$ cat src/rtl/touch_adc_pkg.sv
// ============================================================================
// Module : touch_adc_pkg
// Brief  : Shared constants and FSM state type for the touch-panel ADC block.
// Rev    : 1.0  initial release
// ============================================================================
`default_nettype none

package touch_adc_pkg;

  localparam logic [7:0] CMD_X         = 8'h92;
  localparam logic [7:0] CMD_Y         = 8'hD2;
  localparam int         FRAME_PERIODS = 24;
  localparam int         DATA_FIRST    = 9;
  localparam int         DATA_BITS     = 12;

  typedef enum logic [2:0] {
    IDLE    = 3'd0,
    FRAME_X = 3'd1,
    INTER   = 3'd2,
    FRAME_Y = 3'd3,
    GAP     = 3'd4
  } state_t;

endpackage

`default_nettype wire

$ cat src/rtl/touch_adc_spi_controller_if.sv
// ============================================================================
// Module : touch_adc_spi_controller_if
// Brief  : Pin bundle between the controller and the AD7843-class touch ADC.
// Rev    : 1.0  initial release
// ============================================================================
`default_nettype none

interface touch_adc_spi_controller_if;
  logic ADC_CS_N;
  logic ADC_DCLK;
  logic ADC_DIN;
  logic ADC_DOUT;
  logic PENIRQ_N;

  modport master (
    output ADC_CS_N, ADC_DCLK, ADC_DIN,
    input  ADC_DOUT, PENIRQ_N
  );

  modport slave (
    input  ADC_CS_N, ADC_DCLK, ADC_DIN,
    output ADC_DOUT, PENIRQ_N
  );
endinterface

`default_nettype wire

$ cat src/rtl/touch_adc_spi_frame.sv
// ============================================================================
// Module : touch_adc_spi_frame
// Brief  : One 24-DCLK conversion frame: setup half, 48 clock halves, hold half.
// Rev    : 1.0  initial release
// ============================================================================
`default_nettype none

module touch_adc_spi_frame
  import touch_adc_pkg::*;
#(
  parameter int CLK_DIV = 16
) (
  input  wire logic                 Clock,
  input  wire logic                 Reset,
  input  wire logic                 i_start,
  input  wire logic [7:0]           i_cmd,
  input  wire logic                 i_dout,
  output logic                      o_busy,
  output logic                      o_done,
  output logic [DATA_BITS-1:0]      o_result,
  output logic                      o_cs_n,
  output logic                      o_dclk,
  output logic                      o_din
);

  localparam int              CW          = $clog2(CLK_DIV);
  localparam logic [CW-1:0]   C_CNT_LAST  = CW'(CLK_DIV - 1);
  localparam logic [5:0]      C_HALF_LAST = 6'(2 * FRAME_PERIODS + 1);
  localparam logic [5:0]      C_CMD_END   = 6'd8;
  localparam logic [5:0]      C_DATA_LO   = 6'(DATA_FIRST);
  localparam logic [5:0]      C_DATA_HI   = 6'(DATA_FIRST + DATA_BITS - 1);

  logic                 r_busy, r_done, r_cs_n, r_dclk, r_din;
  logic [CW-1:0]        r_cnt;
  logic [5:0]           r_half;
  logic [7:0]           r_cmd;
  logic [DATA_BITS-1:0] r_shift, r_result;
  logic [5:0]           w_next_half, w_period;

  // Half 0 is setup; odd halves are the low phase of period (h-1)/2, even the high phase.
  assign w_next_half = r_half + 6'd1;
  assign w_period    = {1'b0, w_next_half[5:1]} - {5'd0, ~w_next_half[0]};

  always_ff @(posedge Clock) begin
    if (Reset) begin
      r_busy   <= 1'b0;
      r_done   <= 1'b0;
      r_cs_n   <= 1'b1;
      r_dclk   <= 1'b0;
      r_din    <= 1'b0;
      r_cnt    <= '0;
      r_half   <= '0;
      r_cmd    <= '0;
      r_shift  <= '0;
      r_result <= '0;
    end else begin
      r_done <= 1'b0;
      if (!r_busy) begin
        if (i_start) begin
          r_busy <= 1'b1;
          r_cs_n <= 1'b0;
          r_dclk <= 1'b0;
          r_din  <= 1'b0;
          r_cnt  <= '0;
          r_half <= '0;
          r_cmd  <= i_cmd;
        end
      end else if (r_cnt == C_CNT_LAST) begin
        r_cnt <= '0;
        if (r_half == C_HALF_LAST) begin
          r_busy   <= 1'b0;
          r_cs_n   <= 1'b1;
          r_done   <= 1'b1;
          r_result <= r_shift;
        end else begin
          r_half <= w_next_half;
          r_dclk <= ~w_next_half[0];
          if (w_next_half[0]) begin
            r_din <= (w_period < C_CMD_END) ? r_cmd[~w_period[2:0]] : 1'b0;
          end else if (w_period >= C_DATA_LO && w_period <= C_DATA_HI) begin
            r_shift <= {r_shift[DATA_BITS-2:0], i_dout};
          end
        end
      end else begin
        r_cnt <= r_cnt + 1'b1;
      end
    end
  end

  assign o_busy   = r_busy;
  assign o_done   = r_done;
  assign o_result = r_result;
  assign o_cs_n   = r_cs_n;
  assign o_dclk   = r_dclk;
  assign o_din    = r_din;

endmodule

`default_nettype wire

$ cat src/rtl/touch_adc_spi_controller.sv
// ============================================================================
// Module : touch_adc_spi_controller
// Brief  : Pen debounce and X/Y conversion sequencing for the LTM touch panel.
//          Optional two-sample averaging per axis: define TOUCH_AVERAGE_EN.
// Rev    : 1.0  initial release
// ============================================================================
`default_nettype none

module touch_adc_spi_controller
  import touch_adc_pkg::*;
#(
  parameter int CLK_DIV      = 16,
  parameter int PEN_DEBOUNCE = 1000,
  parameter int SAMPLE_GAP   = 2000
) (
  input  wire logic                   Clock,
  input  wire logic                   Reset,
  touch_adc_spi_controller_if.master  adc,
  output logic                        Touch_En,
  output logic                        Coord_En,
  output logic [11:0]                 X_Coord,
  output logic [11:0]                 Y_Coord
);

  localparam logic [31:0] C_DEB_LAST   = 32'(PEN_DEBOUNCE - 1);
  localparam logic [31:0] C_INTER_LAST = 32'(CLK_DIV - 1);
  localparam logic [31:0] C_GAP_LAST   = 32'(SAMPLE_GAP - 1);

  logic [1:0]           r_pen_sync, r_dout_sync;
  state_t               r_state;
  logic [31:0]          r_cnt;
  logic                 r_start;
  logic [7:0]           r_cmd;
  logic [11:0]          r_pend_x, r_pend_y, r_x, r_y;
  logic                 r_touch_en, r_coord_en;
  logic                 w_busy, w_done, w_cs_n, w_dclk, w_din, w_pen_low;
  logic [DATA_BITS-1:0] w_result;

`ifdef TOUCH_AVERAGE_EN
  logic                 r_second, r_next_x;
  logic [11:0]          r_s0;
  logic [12:0]          w_sum;
  assign w_sum = {1'b0, r_s0} + {1'b0, w_result};
`endif

  touch_adc_spi_frame #(.CLK_DIV(CLK_DIV)) u_frame (
    .Clock    (Clock),
    .Reset    (Reset),
    .i_start  (r_start),
    .i_cmd    (r_cmd),
    .i_dout   (r_dout_sync[1]),
    .o_busy   (w_busy),
    .o_done   (w_done),
    .o_result (w_result),
    .o_cs_n   (w_cs_n),
    .o_dclk   (w_dclk),
    .o_din    (w_din)
  );

  // PENIRQ_N is disturbed by conversions, so it only counts while CS_N is high.
  assign w_pen_low = ~r_pen_sync[1] & ~w_busy;

  always_ff @(posedge Clock) begin
    if (Reset) begin
      r_pen_sync  <= 2'b11;
      r_dout_sync <= 2'b00;
      r_state     <= IDLE;
      r_cnt       <= '0;
      r_start     <= 1'b0;
      r_cmd       <= '0;
      r_pend_x    <= '0;
      r_pend_y    <= '0;
      r_x         <= '0;
      r_y         <= '0;
      r_touch_en  <= 1'b0;
      r_coord_en  <= 1'b0;
`ifdef TOUCH_AVERAGE_EN
      r_second    <= 1'b0;
      r_next_x    <= 1'b0;
      r_s0        <= '0;
`endif
    end else begin
      r_pen_sync  <= {r_pen_sync[0], adc.PENIRQ_N};
      r_dout_sync <= {r_dout_sync[0], adc.ADC_DOUT};
      r_start     <= 1'b0;
      r_coord_en  <= 1'b0;
      case (r_state)
        IDLE: begin
          if (!w_pen_low) begin
            r_cnt <= '0;
          end else if (r_cnt == C_DEB_LAST) begin
            r_cnt      <= '0;
            r_touch_en <= 1'b1;
            r_start    <= 1'b1;
            r_cmd      <= CMD_X;
            r_state    <= FRAME_X;
          end else begin
            r_cnt <= r_cnt + 1'b1;
          end
        end
        FRAME_X: begin
          if (w_done) begin
            r_cnt   <= '0;
            r_state <= INTER;
`ifdef TOUCH_AVERAGE_EN
            if (!r_second) begin
              r_s0     <= w_result;
              r_second <= 1'b1;
              r_next_x <= 1'b1;
            end else begin
              r_pend_x <= w_sum[12:1];
              r_second <= 1'b0;
              r_next_x <= 1'b0;
            end
`else
            r_pend_x <= w_result;
`endif
          end
        end
        INTER: begin
          if (r_cnt == C_INTER_LAST) begin
            r_cnt   <= '0;
            r_start <= 1'b1;
`ifdef TOUCH_AVERAGE_EN
            r_state <= r_next_x ? FRAME_X : FRAME_Y;
            r_cmd   <= r_next_x ? CMD_X : CMD_Y;
`else
            r_state <= FRAME_Y;
            r_cmd   <= CMD_Y;
`endif
          end else begin
            r_cnt <= r_cnt + 1'b1;
          end
        end
        FRAME_Y: begin
          if (w_done) begin
            r_cnt <= '0;
`ifdef TOUCH_AVERAGE_EN
            if (!r_second) begin
              r_s0     <= w_result;
              r_second <= 1'b1;
              r_next_x <= 1'b0;
              r_state  <= INTER;
            end else begin
              r_pend_y <= w_sum[12:1];
              r_second <= 1'b0;
              r_state  <= GAP;
            end
`else
            r_pend_y <= w_result;
            r_state  <= GAP;
`endif
          end
        end
        GAP: begin
          if (r_cnt == C_GAP_LAST) begin
            r_cnt <= '0;
            if (w_pen_low) begin
              r_x        <= r_pend_x;
              r_y        <= r_pend_y;
              r_coord_en <= 1'b1;
              r_start    <= 1'b1;
              r_cmd      <= CMD_X;
              r_state    <= FRAME_X;
            end else begin
              r_touch_en <= 1'b0;
              r_state    <= IDLE;
            end
          end else begin
            r_cnt <= r_cnt + 1'b1;
          end
        end
        default: r_state <= IDLE;
      endcase
    end
  end

  assign adc.ADC_CS_N = w_cs_n;
  assign adc.ADC_DCLK = w_dclk;
  assign adc.ADC_DIN  = w_din;
  assign Touch_En     = r_touch_en;
  assign Coord_En     = r_coord_en;
  assign X_Coord      = r_x;
  assign Y_Coord      = r_y;

endmodule

`default_nettype wire

$ cat src/flat_wrapper.sv
// flat-port wrapper written by rule: the top's interface ports become plain ports
module touch_adc_spi_controller_flat import touch_adc_pkg::*;
#(
  parameter int CLK_DIV      = 16,
  parameter int PEN_DEBOUNCE = 1000,
  parameter int SAMPLE_GAP   = 2000
)
  (Clock, Reset, Touch_En, Coord_En, X_Coord, Y_Coord, adc_ADC_CS_N, adc_ADC_DCLK, adc_ADC_DIN, adc_ADC_DOUT, adc_PENIRQ_N);
  touch_adc_spi_controller_if adc_i ();
  input  wire logic Clock;
  input  wire logic Reset;
  output logic Touch_En;
  output logic Coord_En;
  output logic [11:0] X_Coord;
  output logic [11:0] Y_Coord;
  output wire logic [$bits(adc_i.ADC_CS_N)-1:0] adc_ADC_CS_N;
  output wire logic [$bits(adc_i.ADC_DCLK)-1:0] adc_ADC_DCLK;
  output wire logic [$bits(adc_i.ADC_DIN)-1:0] adc_ADC_DIN;
  input wire logic [$bits(adc_i.ADC_DOUT)-1:0] adc_ADC_DOUT;
  input wire logic [$bits(adc_i.PENIRQ_N)-1:0] adc_PENIRQ_N;
  assign adc_ADC_CS_N = adc_i.ADC_CS_N;
  assign adc_ADC_DCLK = adc_i.ADC_DCLK;
  assign adc_ADC_DIN = adc_i.ADC_DIN;
  assign adc_i.ADC_DOUT = adc_ADC_DOUT;
  assign adc_i.PENIRQ_N = adc_PENIRQ_N;
  touch_adc_spi_controller #(.CLK_DIV(CLK_DIV), .PEN_DEBOUNCE(PEN_DEBOUNCE), .SAMPLE_GAP(SAMPLE_GAP)) u_core (.Clock(Clock), .Reset(Reset), .adc(adc_i), .Touch_En(Touch_En), .Coord_En(Coord_En), .X_Coord(X_Coord), .Y_Coord(Y_Coord));
endmodule
$ cat config.mk
export PLATFORM = asap7
export DESIGN_NAME = touch_adc_spi_controller_flat
export DESIGN_NICKNAME = d
export VERILOG_FILES = /design/src/rtl/touch_adc_pkg.sv /design/src/rtl/touch_adc_spi_controller_if.sv /design/src/rtl/touch_adc_spi_frame.sv /design/src/rtl/touch_adc_spi_controller.sv /design/src/flat_wrapper.sv
export SDC_FILE = /design/constraint.sdc
export NUM_CORES = 1
export LEC_CHECK = 0
export ABC_AREA = 0
export ABC_CLOCK_PERIOD_IN_PS = 372
export BUFFER_PORTS_ARGS = -buffer_cell BUFx2_ASAP7_75t_R
export CORE_ASPECT_RATIO = 0.8
export CORE_MARGIN = 1
export CORE_UTILIZATION = 61
export CORNER = TC
export CTS_BUF_LIST = BUFx16f_ASAP7_75t_R
export DETAILED_ROUTE_END_ITERATION = 7
export PLACE_DENSITY = 0.81
export SETUP_SLACK_MARGIN = 30.0
export SLEW_MARGIN = 10
export SYNTH_ARGS = -nofsm -noshare
export SYNTH_HDL_FRONTEND = slang
export SYNTH_SLANG_ARGS = --single-unit
$ cat constraint.sdc
# times in ps, capacitances in fF
create_clock -name Clock -period 372 [get_ports Clock]
set_input_delay 74.4 -clock Clock [delete_from_list [all_inputs] [get_ports Clock]]
set_output_delay 74.4 -clock Clock [all_outputs]
set_load 3 [all_outputs]
==> results.toml, run 1 <==
[sta]
rsz0062_at_grt = "false"
fmax_ghz = 2.97
worst_clock_skew_ps = 8.76
worst_slack_ps = 35.2
worst_pin_slew_ps = 211
slew_violations = 0
fin_setup_tns_ps = 0
setup_viol = 0
fin_crit_sh_pct = 90.5
period_needed_ps = 337
finalHoldViolations = 0
max_slew_margin_pct = 34.0

[setup_path]
worstPathRequired_ps = 415
cpMostUsedCell = "OR5x1"
slowest_stage = "OR5x1"
critPathKind = "flop to flop"
crit_family = "simple AND/OR/NAND/NOR gates"
critPathBufInv = 0
startpoint_type = "flop"
critPathMaxStageDelay_ps = 69
endpoint_kind = "flop"
crit_chain = "OR3x1, AO221x1, OR5x1, OR5x1, XOR2x2, AND2x2"
critPathArrivalTime_ps = 379
critPathMaxFanout = 7

[route]
drc_errors = 0
m4_length_um = 121
vias = 5805
wl_m3_um = 690
routed_wl_um = 1430
wl_per_cell_um = 1.79
drt_pass1_iterations = 6
ant_nets = 0
drtIter0Drc = 188
m2Wirelength_um = 594
vias_per_cell = 7.24

[synthesis]
synth-async-reset-ratio_pct = 0
synth_warnings = 1
synth.avg_cell_area_sq_um = 0.130
ys_ff_latch = 133
syn_nets = 688
yosysUniqueCellTypes = 34
yosysSeqAreaShare_pct = 43.7
synthesis.area_sq_um = 88.8
yosys_most_used_dff = "DFFHQNx1"
synthCells = 684

[placed_design]
place.gp.congestion = 0.572
place_area_sq_um = 91.8
place_ws_ps = 31.2
dpl.hpwl_um = 983
io_buffers = 32

[power_and_ir_drop]
p_sw_uw = 222
finalPower_uw = 994
clkPwrFrac_pct = 53.0
swShare_pct = 22.3
vdd_drop_max_mv = 4.57
power_frac_comb_pct = 3.1
p_int_uw = 772
p_per_area_nw_per_um2 = 10100
power_leakage_uw = 0.102
seq_power_share_pct = 43.9

[global_routing]
grt_pass1_wl_um = 2400
grt_max_degree = 88
grt_overflow = 0
grt_pass1_vias = 5313
grt_usage_pct = 9.11

[floorplanning]
die_area_sq_um = 198
dieWidth_um = 15.5
pin_count = 33
start_util_pct = 62.7
die_y_um = 12.8
core_sq_um = 142
rows = 39

[layout]
fin_area_sq_um = 98.6
final_common_cell = "DFFHQNx1"
drive_above_1_share_pct = 33.3
area_growth_pct = 11.0
nets = 717
antenna_cells = 0
layout_common_cells = "131 x DFFHQNx1, 95 x NAND2x1, 93 x INVx1"

[clock_network]
insertion_delay_ps = 61
cts-buffers-inserted = 17
path_clk_slew_ps = 11
clockRootBuffer = "BUFx16f"
htreeDepth = 4
clkSinkCount = 133
cts_buffer_depth = 2
cts_tree = "done"

[job]
drv_cap = 0

[status]
outcome = "finished, final reports clean"

[worst_hold_path]
hold_path_class = "primary input to flop"
[through the flow]
stage | hold WS, ps | instances | utilization [%]
after floorplan | 45.7 | 684 | -
after global placement | 45.7 | 771 | 64.9
after detailed placement | 47.4 | 771 | 64.9
after CTS | 34.4 | 801 | 69.5
after global routing | 33.8 | 802 | 69.6
final | 35.7 | 802 | 69.6
[area by class of cell]
| class | count | area [sq um] |
|---|---|---|
| sequential | 133 | 38.8 |
| clock inverter | 13 | 1.06 |
| clock buffer | 17 | 5.45 |
| fill | 688 | 43.0 |
| timing repair buffer | 56 | 4.61 |
| multi-input combinational | 410 | 42.2 |
| tap | 78 | 2.27 |
| inverter | 95 | 4.18 |
[power by group through the flow]
| stage | Clock [uW] | Sequential (uW) | Combinational (uW) |
|---|---|---|---|
| after floorplan | 0 | 445 | 28.5 |
| after global routing | 545 | 436 | 32.4 |
| final | 527 | 436 | 30.7 |
| after CTS | 530 | 436 | 30.3 |
| after detailed placement | 0 | 446 | 30.2 |
| after global placement | 0 | 446 | 29.9 |
[sequential cells by signal, summed over array words and instances, names as in the netlist]
name / cells
u_core.u_frame.o_done: 1
u_core.r_pen_sync: 2
u_core.r_pend_y: 12
u_core.Y_Coord: 12
u_core.u_frame.o_din: 1
u_core.r_pend_x: 12
u_core.u_frame.o_busy: 1
u_core.u_frame.r_half: 6
u_core.Touch_En: 1
u_core.u_frame.o_cs_n: 1
u_core.r_start: 1
u_core.Coord_En: 1
u_core.u_frame.o_dclk: 1
u_core.r_state: 3
u_core.r_cnt: 32
u_core.r_dout_sync: 2
u_core.X_Coord: 12
u_core.u_frame.r_cmd: 2
u_core.u_frame.o_result: 12
u_core.r_cmd: 2
u_core.u_frame.r_cnt: 4
u_core.u_frame.r_shift: 12
[logic make-up (layout without fill, tap and decap cells)]
family | count (synthesis) | after routing | synth area share [%]
flops | 133 | 133 | 43.7
compound gates | 131 | 131 | 17.0
buf+inv | 141 | 181 | 8.83
xor+xnor | 16 | 16 | 2.89
simple gates | 263 | 263 | 27.6
[final timing paths]
| kind | startpoint | end | slack [ps] | cells after the start |
|---|---|---|---|---|
| max | u_core.r_cnt[0]$_SDFFE_PP0P_ | u_core.r_cnt[21]$_SDFFE_PP0P_ | 35 | 6 |
| min | adc_ADC_DOUT | u_core.r_dout_sync[0]$_SDFF_PP0_ | 36 | 2 |
| max reg2reg | u_core.r_cnt[0]$_SDFFE_PP0P_ | u_core.r_cnt[21]$_SDFFE_PP0P_ | 35 | 6 |
| min reg2reg | u_core.r_dout_sync[0]$_SDFF_PP0_ | u_core.r_dout_sync[1]$_SDFF_PP0_ | 46 | 1 |
[Yosys cell counts, types with 8 or more instances]
cell type / number / area share, %
AND2x2: 21 / 2.1
OR2x2: 15 / 1.5
OR5x1: 19 / 2.5
INVx1: 94 / 4.6
OA21x2: 14 / 1.6
OR3x1: 38 / 3.7
AO21x1: 10 / 0.98
NOR2x1: 15 / 1.5
OAI21x1: 12 / 1.6
XOR2x2: 14 / 2.5
DFFHQNx1: 133 / 44
OA211x2: 79 / 10
AND3x1: 24 / 2.4
BUFx2: 40 / 3.3
AND4x1: 8 / 0.92
NAND2x1: 95 / 9.4
OR4x1: 18 / 2.1
AOI21x1: 8 / 1.1
[layer usage]
| layer | share of wire, % | vias up | global-route usage (%) |
|---|---|---|---|
| M1 | - | 2382 | - |
| M2 | 41 | 3092 | 21.7 |
| M3 | 48 | 300 | 17.5 |
| M4 | 8.4 | 31 | 2.95 |
| M5 | 1.8 | 0 | 2.42 |
| M6 | 0 | 0 | 0 |
| M7 | 0 | - | 0 |
[timing repair]
item / in CTS / in global routing
endpoints found under the setup margin: 0 / 27
hold buffers: 0 / 0
setup buffers: 0 / 1
resized for setup: 0 / 9
Note: power is estimated with default switching activity, not from simulation.
==> inputs of run 2 (changes only) <==
==> constraint.sdc (replaced) <==
# times in ps, capacitances in fF
create_clock -name Clock -period 372 [get_ports Clock]
set_input_delay 37.2 -clock Clock [delete_from_list [all_inputs] [get_ports Clock]]
set_output_delay 37.2 -clock Clock [all_outputs]
set_load 3 [all_outputs]
==> results.toml, run 2 (synthesis results as in run 1) <==
[status]
outcome = "finished, final reports clean"

[layout]
top_register = "u_core.r_cnt"
area_growth_pct = 11.3
layout_common_cells = "132 x DFFHQNx1, 96 x INVx1, 95 x NAND2x1"
final_common_cell = "DFFHQNx1"
multiInputGateArea_sq_um = 42.2
drive_above_1_share_pct = 33.0
nets = 719
antenna_cells = 0
utilization_pct = 69.8
fillers = 679
largest_reg_flops = 32
final_cells = 805
ff_latch_area_sq_um = 38.8

[sta]
max_slew_margin_pct = 34.5
setup_viol = 0
rsz0062_at_grt = "false"
fin_setup_tns_ps = 0
worst_pin_slew_ps = 210
slew_violations = 0
finalHoldViolations = 0
fin_crit_sh_pct = 91.5
worst_clock_skew_ps = 6.66
period_needed_ps = 341
fmax_ghz = 2.94

[route]
wl_per_cell_um = 1.82
drtIter0Drc = 249
ant_nets = 0
vias_per_cell = 7.28
drt_pass1_iterations = 4
vias = 5863
routed_wl_um = 1470
drc_errors = 0

[global_routing]
grt_pass1_vias = 5275
grt_overflow = 0
grt_max_degree = 88
grt_pass1_wl_um = 2430
grt_usage_pct = 9.19

[power_and_ir_drop]
power_leakage_uw = 0.102
p_per_area_nw_per_um2 = 10100
vdd_drop_max_mv = 5.12

[setup_path]
critPathArrivalTime_ps = 382
startpoint_type = "flop"
crit_family = "simple AND/OR/NAND/NOR gates"
critPathMaxFanout = 21
r2r_setup_slack_ps = 31
endpoint_kind = "flop"
cpMostUsedCell = "OR5x1"
critPathBufInv = 1
slowest_stage = "OR5x1"
critPathMaxStageDelay_ps = 63
crit_chain = "OR3x1, OR5x1, OR5x1, BUFx10, NAND2x1, OA211x2"
critPathKind = "flop to flop"
worstPathRequired_ps = 413

[floorplanning]
dieWidth_um = 15.5
rows = 39
die_area_sq_um = 198
core_sq_um = 142
start_util_pct = 62.7
pin_count = 33
die_y_um = 12.8

[clock_network]
cts_tree = "done"
htreeDepth = 4
cts_buffer_depth = 2
cts-buffers-inserted = 17
clkSinkCount = 133
path_clk_slew_ps = 11
insertion_delay_ps = 59
clockRootBuffer = "BUFx16f"

[worst_hold_path]
hold_path_class = "primary input to flop"

[placed_design]
place_inst = 769
dpl.hpwl_um = 979
io_buffers = 32
place.gp.congestion = 0.576

[job]
drv_cap = 0
==> run 2: worst paths after layout <==
| path | start | end | cells past startpoint |
|---|---|---|---|
| worst max-delay path | u_core.r_cnt[8]$_SDFFE_PP0P_ | u_core.Y_Coord[0]$_SDFFE_PP0P_ | 6 |
| worst min-delay path | adc_PENIRQ_N | u_core.r_pen_sync[0]$_SDFF_PP1_ | 2 |
| worst max register to register | u_core.r_cnt[8]$_SDFFE_PP0P_ | u_core.Y_Coord[0]$_SDFFE_PP0P_ | 6 |
| worst min register to register | u_core.r_dout_sync[0]$_SDFF_PP0_ | u_core.r_dout_sync[1]$_SDFF_PP0_ | 1 |
==> run 2: metal layers <==
| layer | vias up | global-route usage (%) | routed length, um |
|---|---|---|---|
| M2 | 3133 | 22.4 | 590 |
| M4 | 24 | 2.91 | 140 |
| M3 | 319 | 17.4 | 712 |
| M7 | - | 0 | 0 |
| M5 | 0 | 2.38 | 23 |
| M6 | 0 | 0 | 0 |
| M1 | 2387 | - | - |
==> run 2: worst register-to-register path, stage delays in order, from the launching register on <==
cell and delay [ps]:
DFFHQNx1 63, OR3x1 44, OR5x1 62, OR5x1 64
BUFx10 41, NAND2x1 20, OA211x2 28
==> run 2: metrics by stage <==
stage / instance area, sq um / worst slack [ps] / power, uW / hold slack [ps]
floorplan: 88.8 / 30.8 / 474 / 43.2
global placement: 91.8 / 40.0 / 477 / 45.8
detailed placement: 91.8 / 34.7 / 477 / 46.6
CTS: 98.5 / 34.7 / 1000 / 1.61
global route: 98.9 / 29.7 / 1020 / 0.228
finish: 98.9 / 31.5 / 1000 / 3.72
==> run 2: where the power goes <==
part,internal [uW],switching (uW),total (uW)
sequential,433,2.90,436
combinational,12.6,19.4,32.1
clock,339,192,532
total,785,214,1000
==> run 2: repair_timing <==
item                                    4_1_cts  5_1_grt
endpoints found under the setup margin        0       25
resized for setup                             0        2
endpoints found under the hold margin         1        0
hold buffers                                  1        0
setup buffers                                 0        3
==> run 2: layout make-up <==
class | count | share of cell area (%)
Tap cell | 78 | 2.30
Clock inverter | 13 | 0.841
Multi-Input combinational cell | 410 | 42.7
Clock buffer | 18 | 5.84
Inverter | 95 | 4.23
Timing Repair Buffer | 58 | 4.84
Sequential cell | 133 | 39.2
==> inputs of run 3 (changes only) <==
--- a/config.mk
+++ b/config.mk
@@ -5,16 +5,16 @@
 export SDC_FILE = /design/constraint.sdc
 export NUM_CORES = 1
 export LEC_CHECK = 0
-export ABC_AREA = 0
+export ABC_AREA = 1
 export ABC_CLOCK_PERIOD_IN_PS = 372
 export BUFFER_PORTS_ARGS = -buffer_cell BUFx2_ASAP7_75t_R
 export CORE_ASPECT_RATIO = 0.8
 export CORE_MARGIN = 1
-export CORE_UTILIZATION = 61
+export CORE_UTILIZATION = 62
 export CORNER = TC
 export CTS_BUF_LIST = BUFx16f_ASAP7_75t_R
 export DETAILED_ROUTE_END_ITERATION = 7
-export PLACE_DENSITY = 0.81
+export PLACE_DENSITY = 0.82
 export SETUP_SLACK_MARGIN = 30.0
 export SLEW_MARGIN = 10
 export SYNTH_ARGS = -nofsm -noshare
==> results.toml, run 3 <==
[sta]
worst_pin_slew_ps = 129
fmax_ghz = 2.89
finalHoldViolations = 0
fin_setup_tns_ps = 0
max_slew_margin_pct = 59.6
setup_viol = 0
rsz0062_at_grt = "false"
fin_crit_sh_pct = 93.0
worst_slack_ps = 26.0
worst_clock_skew_ps = 12.4
period_needed_ps = 346
slew_violations = 0

[route]
wl_per_cell_um = 1.82
drt_pass1_iterations = 4
vias_per_cell = 6.93
routed_wl_um = 1590
vias = 6074
ant_nets = 0
drtIter0Drc = 197
drc_errors = 0

[synthesis]
synth-async-reset-ratio_pct = 0
synth_warnings = 1
synthesis.area_sq_um = 96.7
ys_ff_latch = 133
yosys_most_used_dff = "DFFHQNx1"
syn_nets = 756
yosysTopAreaCell = "DFFHQNx1"
synth.area.top_cells = "DFFHQNx1 40%, NOR2x1 7.4%, NAND2x1 6.3%, AOI21x1 6.0%, INVx1 5.6%"
synth.most_common_cell = "DFFHQNx1"
synth.avg_cell_area_sq_um = 0.129
yosysTopAreaCellShare_pct = 40.1
yosysUniqueCellTypes = 31
synth_common_cells = "133 x DFFHQNx1, 123 x INVx1, 82 x NOR2x1, 70 x NAND2x1, 50 x AOI21x1"
synthCells = 752
yosysSeqAreaShare_pct = 40.1

[setup_path]
critPathKind = "flop to flop"
crit_start = "u_core.r_cnt[20]$_SDFFE_PP0P_"
reg2regPathDepth = 10
r2r_start = "u_core.r_cnt[20]$_SDFFE_PP0P_"
worstPathRequired_ps = 410
r2r_setup_slack_ps = 26
cp-endpoint = "u_core.r_cnt[26]$_SDFFE_PP0P_"
critPathArrivalTime_ps = 384
rr_endpoint = "u_core.r_cnt[26]$_SDFFE_PP0P_"
endpoint_kind = "flop"
startpoint_type = "flop"
critPathMaxFanout = 31

[layout]
ff_latch_area_sq_um = 38.8
utilization_pct = 69.5
layout_common_cells = "131 x DFFHQNx1, 125 x INVx1, 82 x NOR2x1"
fillers = 770
nets = 787
final_common_cell = "DFFHQNx1"
antenna_cells = 0
multiInputGateArea_sq_um = 49.2
largest_reg_flops = 32
area_growth_pct = 10.9
top_register = "u_core.r_cnt"
drive_above_1_share_pct = 25.7

[global_routing]
grt_pass1_vias = 5817
gr-max-usage-layer = "M2"
grt_max_degree = 61
grt_use_m3_pct = 18.7
grt_usage_pct = 9.71
use_m2_pct = 23.3
grt_pass1_wl_um = 2670
grt_overflow = 0
m4_usage_pct = 3.16

[placed_design]
place.gp.congestion = 0.614
dpl.hpwl_um = 1130
io_buffers = 32
place_ws_ps = 40.1

[clock_network]
cts_buffer_depth = 2
path_clk_slew_ps = 11
cts_tree = "done"
clkSinkCount = 133
insertion_delay_ps = 65
cts-buffers-inserted = 17
clockRootBuffer = "BUFx16f"
htreeDepth = 4

[status]
outcome = "finished, final reports clean"

[floorplanning]
start_util_pct = 62.7
core_sq_um = 154
rows = 41
die_y_um = 13.2
dieWidth_um = 16.0
die_area_sq_um = 210
pin_count = 33

[worst_hold_path]
hold_path_class = "primary input to flop"

[power_and_ir_drop]
p_per_area_nw_per_um2 = 10700
vdd_drop_max_mv = 6.07
power_leakage_uw = 0.102

[job]
drv_cap = 0
[run 3: cell types whose count changed after synthesis, sizes merged, moves of 19 or more]
cell / change
INV: +30
AO21: +23
AOI21: +42
OA21: +20
OR5: -19
OA211: -62
NOR2: +80
OR3: -29
NAND2: -23
[run 3: cell families (layout without fill, tap and decap cells)]
group	after synthesis	count (layout)	share of synthesized area [%]
compound gates	167	167	19.6
xor+xnor	25	25	4.15
buf+inv	159	202	8.93
flops	133	133	40.1
simple gates	268	268	27.2
[run 3: timing repair]
item | in CTS | in global routing
resized for setup | 0 | 4
setup buffers | 0 | 2
endpoints found under the hold margin | 1 | 1
endpoints found under the setup margin | 0 | 47
hold buffers | 1 | 1
[run 3: worst max-delay path, cell delays in order (launching register included)]
cell,delay (ps)
DFFHQNx1,66
NAND2x1,32
NOR2x1,19
NAND2x1,20
NOR2x2,20
NAND3x1,28
NAND2x1,20
NAND2x1,17
OAI21x1,12
BUFx10,37
AOI21x1,25
[run 3: how the worst min path moves through the flow]
stage	slack (ps)	endpoint	cells after the start	start
final	18	u_core.r_dout_sync[0]$_SDFF_PP0_	3	adc_ADC_DOUT
after floorplan	44	u_core.r_dout_sync[0]$_SDFF_PP0_	1	adc_ADC_DOUT
after CTS	2	u_core.r_pen_sync[0]$_SDFF_PP1_	2	adc_PENIRQ_N
after detailed placement	47	u_core.r_pen_sync[1]$_SDFF_PP1_	1	u_core.r_pen_sync[0]$_SDFF_PP1_
after global placement	47	u_core.r_pen_sync[1]$_SDFF_PP1_	1	u_core.r_pen_sync[0]$_SDFF_PP1_
after global routing	15	u_core.r_dout_sync[0]$_SDFF_PP0_	3	adc_ADC_DOUT
[run 3: area by class of cell]
class	instances	area share [%]
multi-input cells	460	46.0
flip-flops and latches	133	36.2
clock buffers	20	5.99
inverters	125	5.13
repair buffers	46	3.51
well taps	82	2.23
clock inverters	11	0.966
[run 3: per-layer routing]
layer | up-vias | wire length (um)
M1 | 2460 | -
M2 | 3262 | 657
M3 | 311 | 768
M4 | 39 | 136
M5 | 2 | 29
M6 | 0 | 0
M7 | - | 0
[run 3: report_power, final]
| group | switching, uW | internal, uW |
|---|---|---|
| clock network | 202 | 377 |
| logic | 67.5 | 39.0 |
| registers | 11.6 | 450 |
[run 3: through the flow]
| step | hold WS, ps | total power [uW] | cell area [sq um] | std cells |
|---|---|---|---|---|
| detailed placement | 47.5 | 578 | 99.3 | 842 |
| finish | 18.4 | 1150 | 107 | 877 |
| floorplan | 44.2 | 566 | 96.7 | 752 |
| global placement | 47.1 | 577 | 99.3 | 842 |
| CTS | 1.72 | 1150 | 107 | 874 |
| global route | 15.1 | 1170 | 107 | 877 |
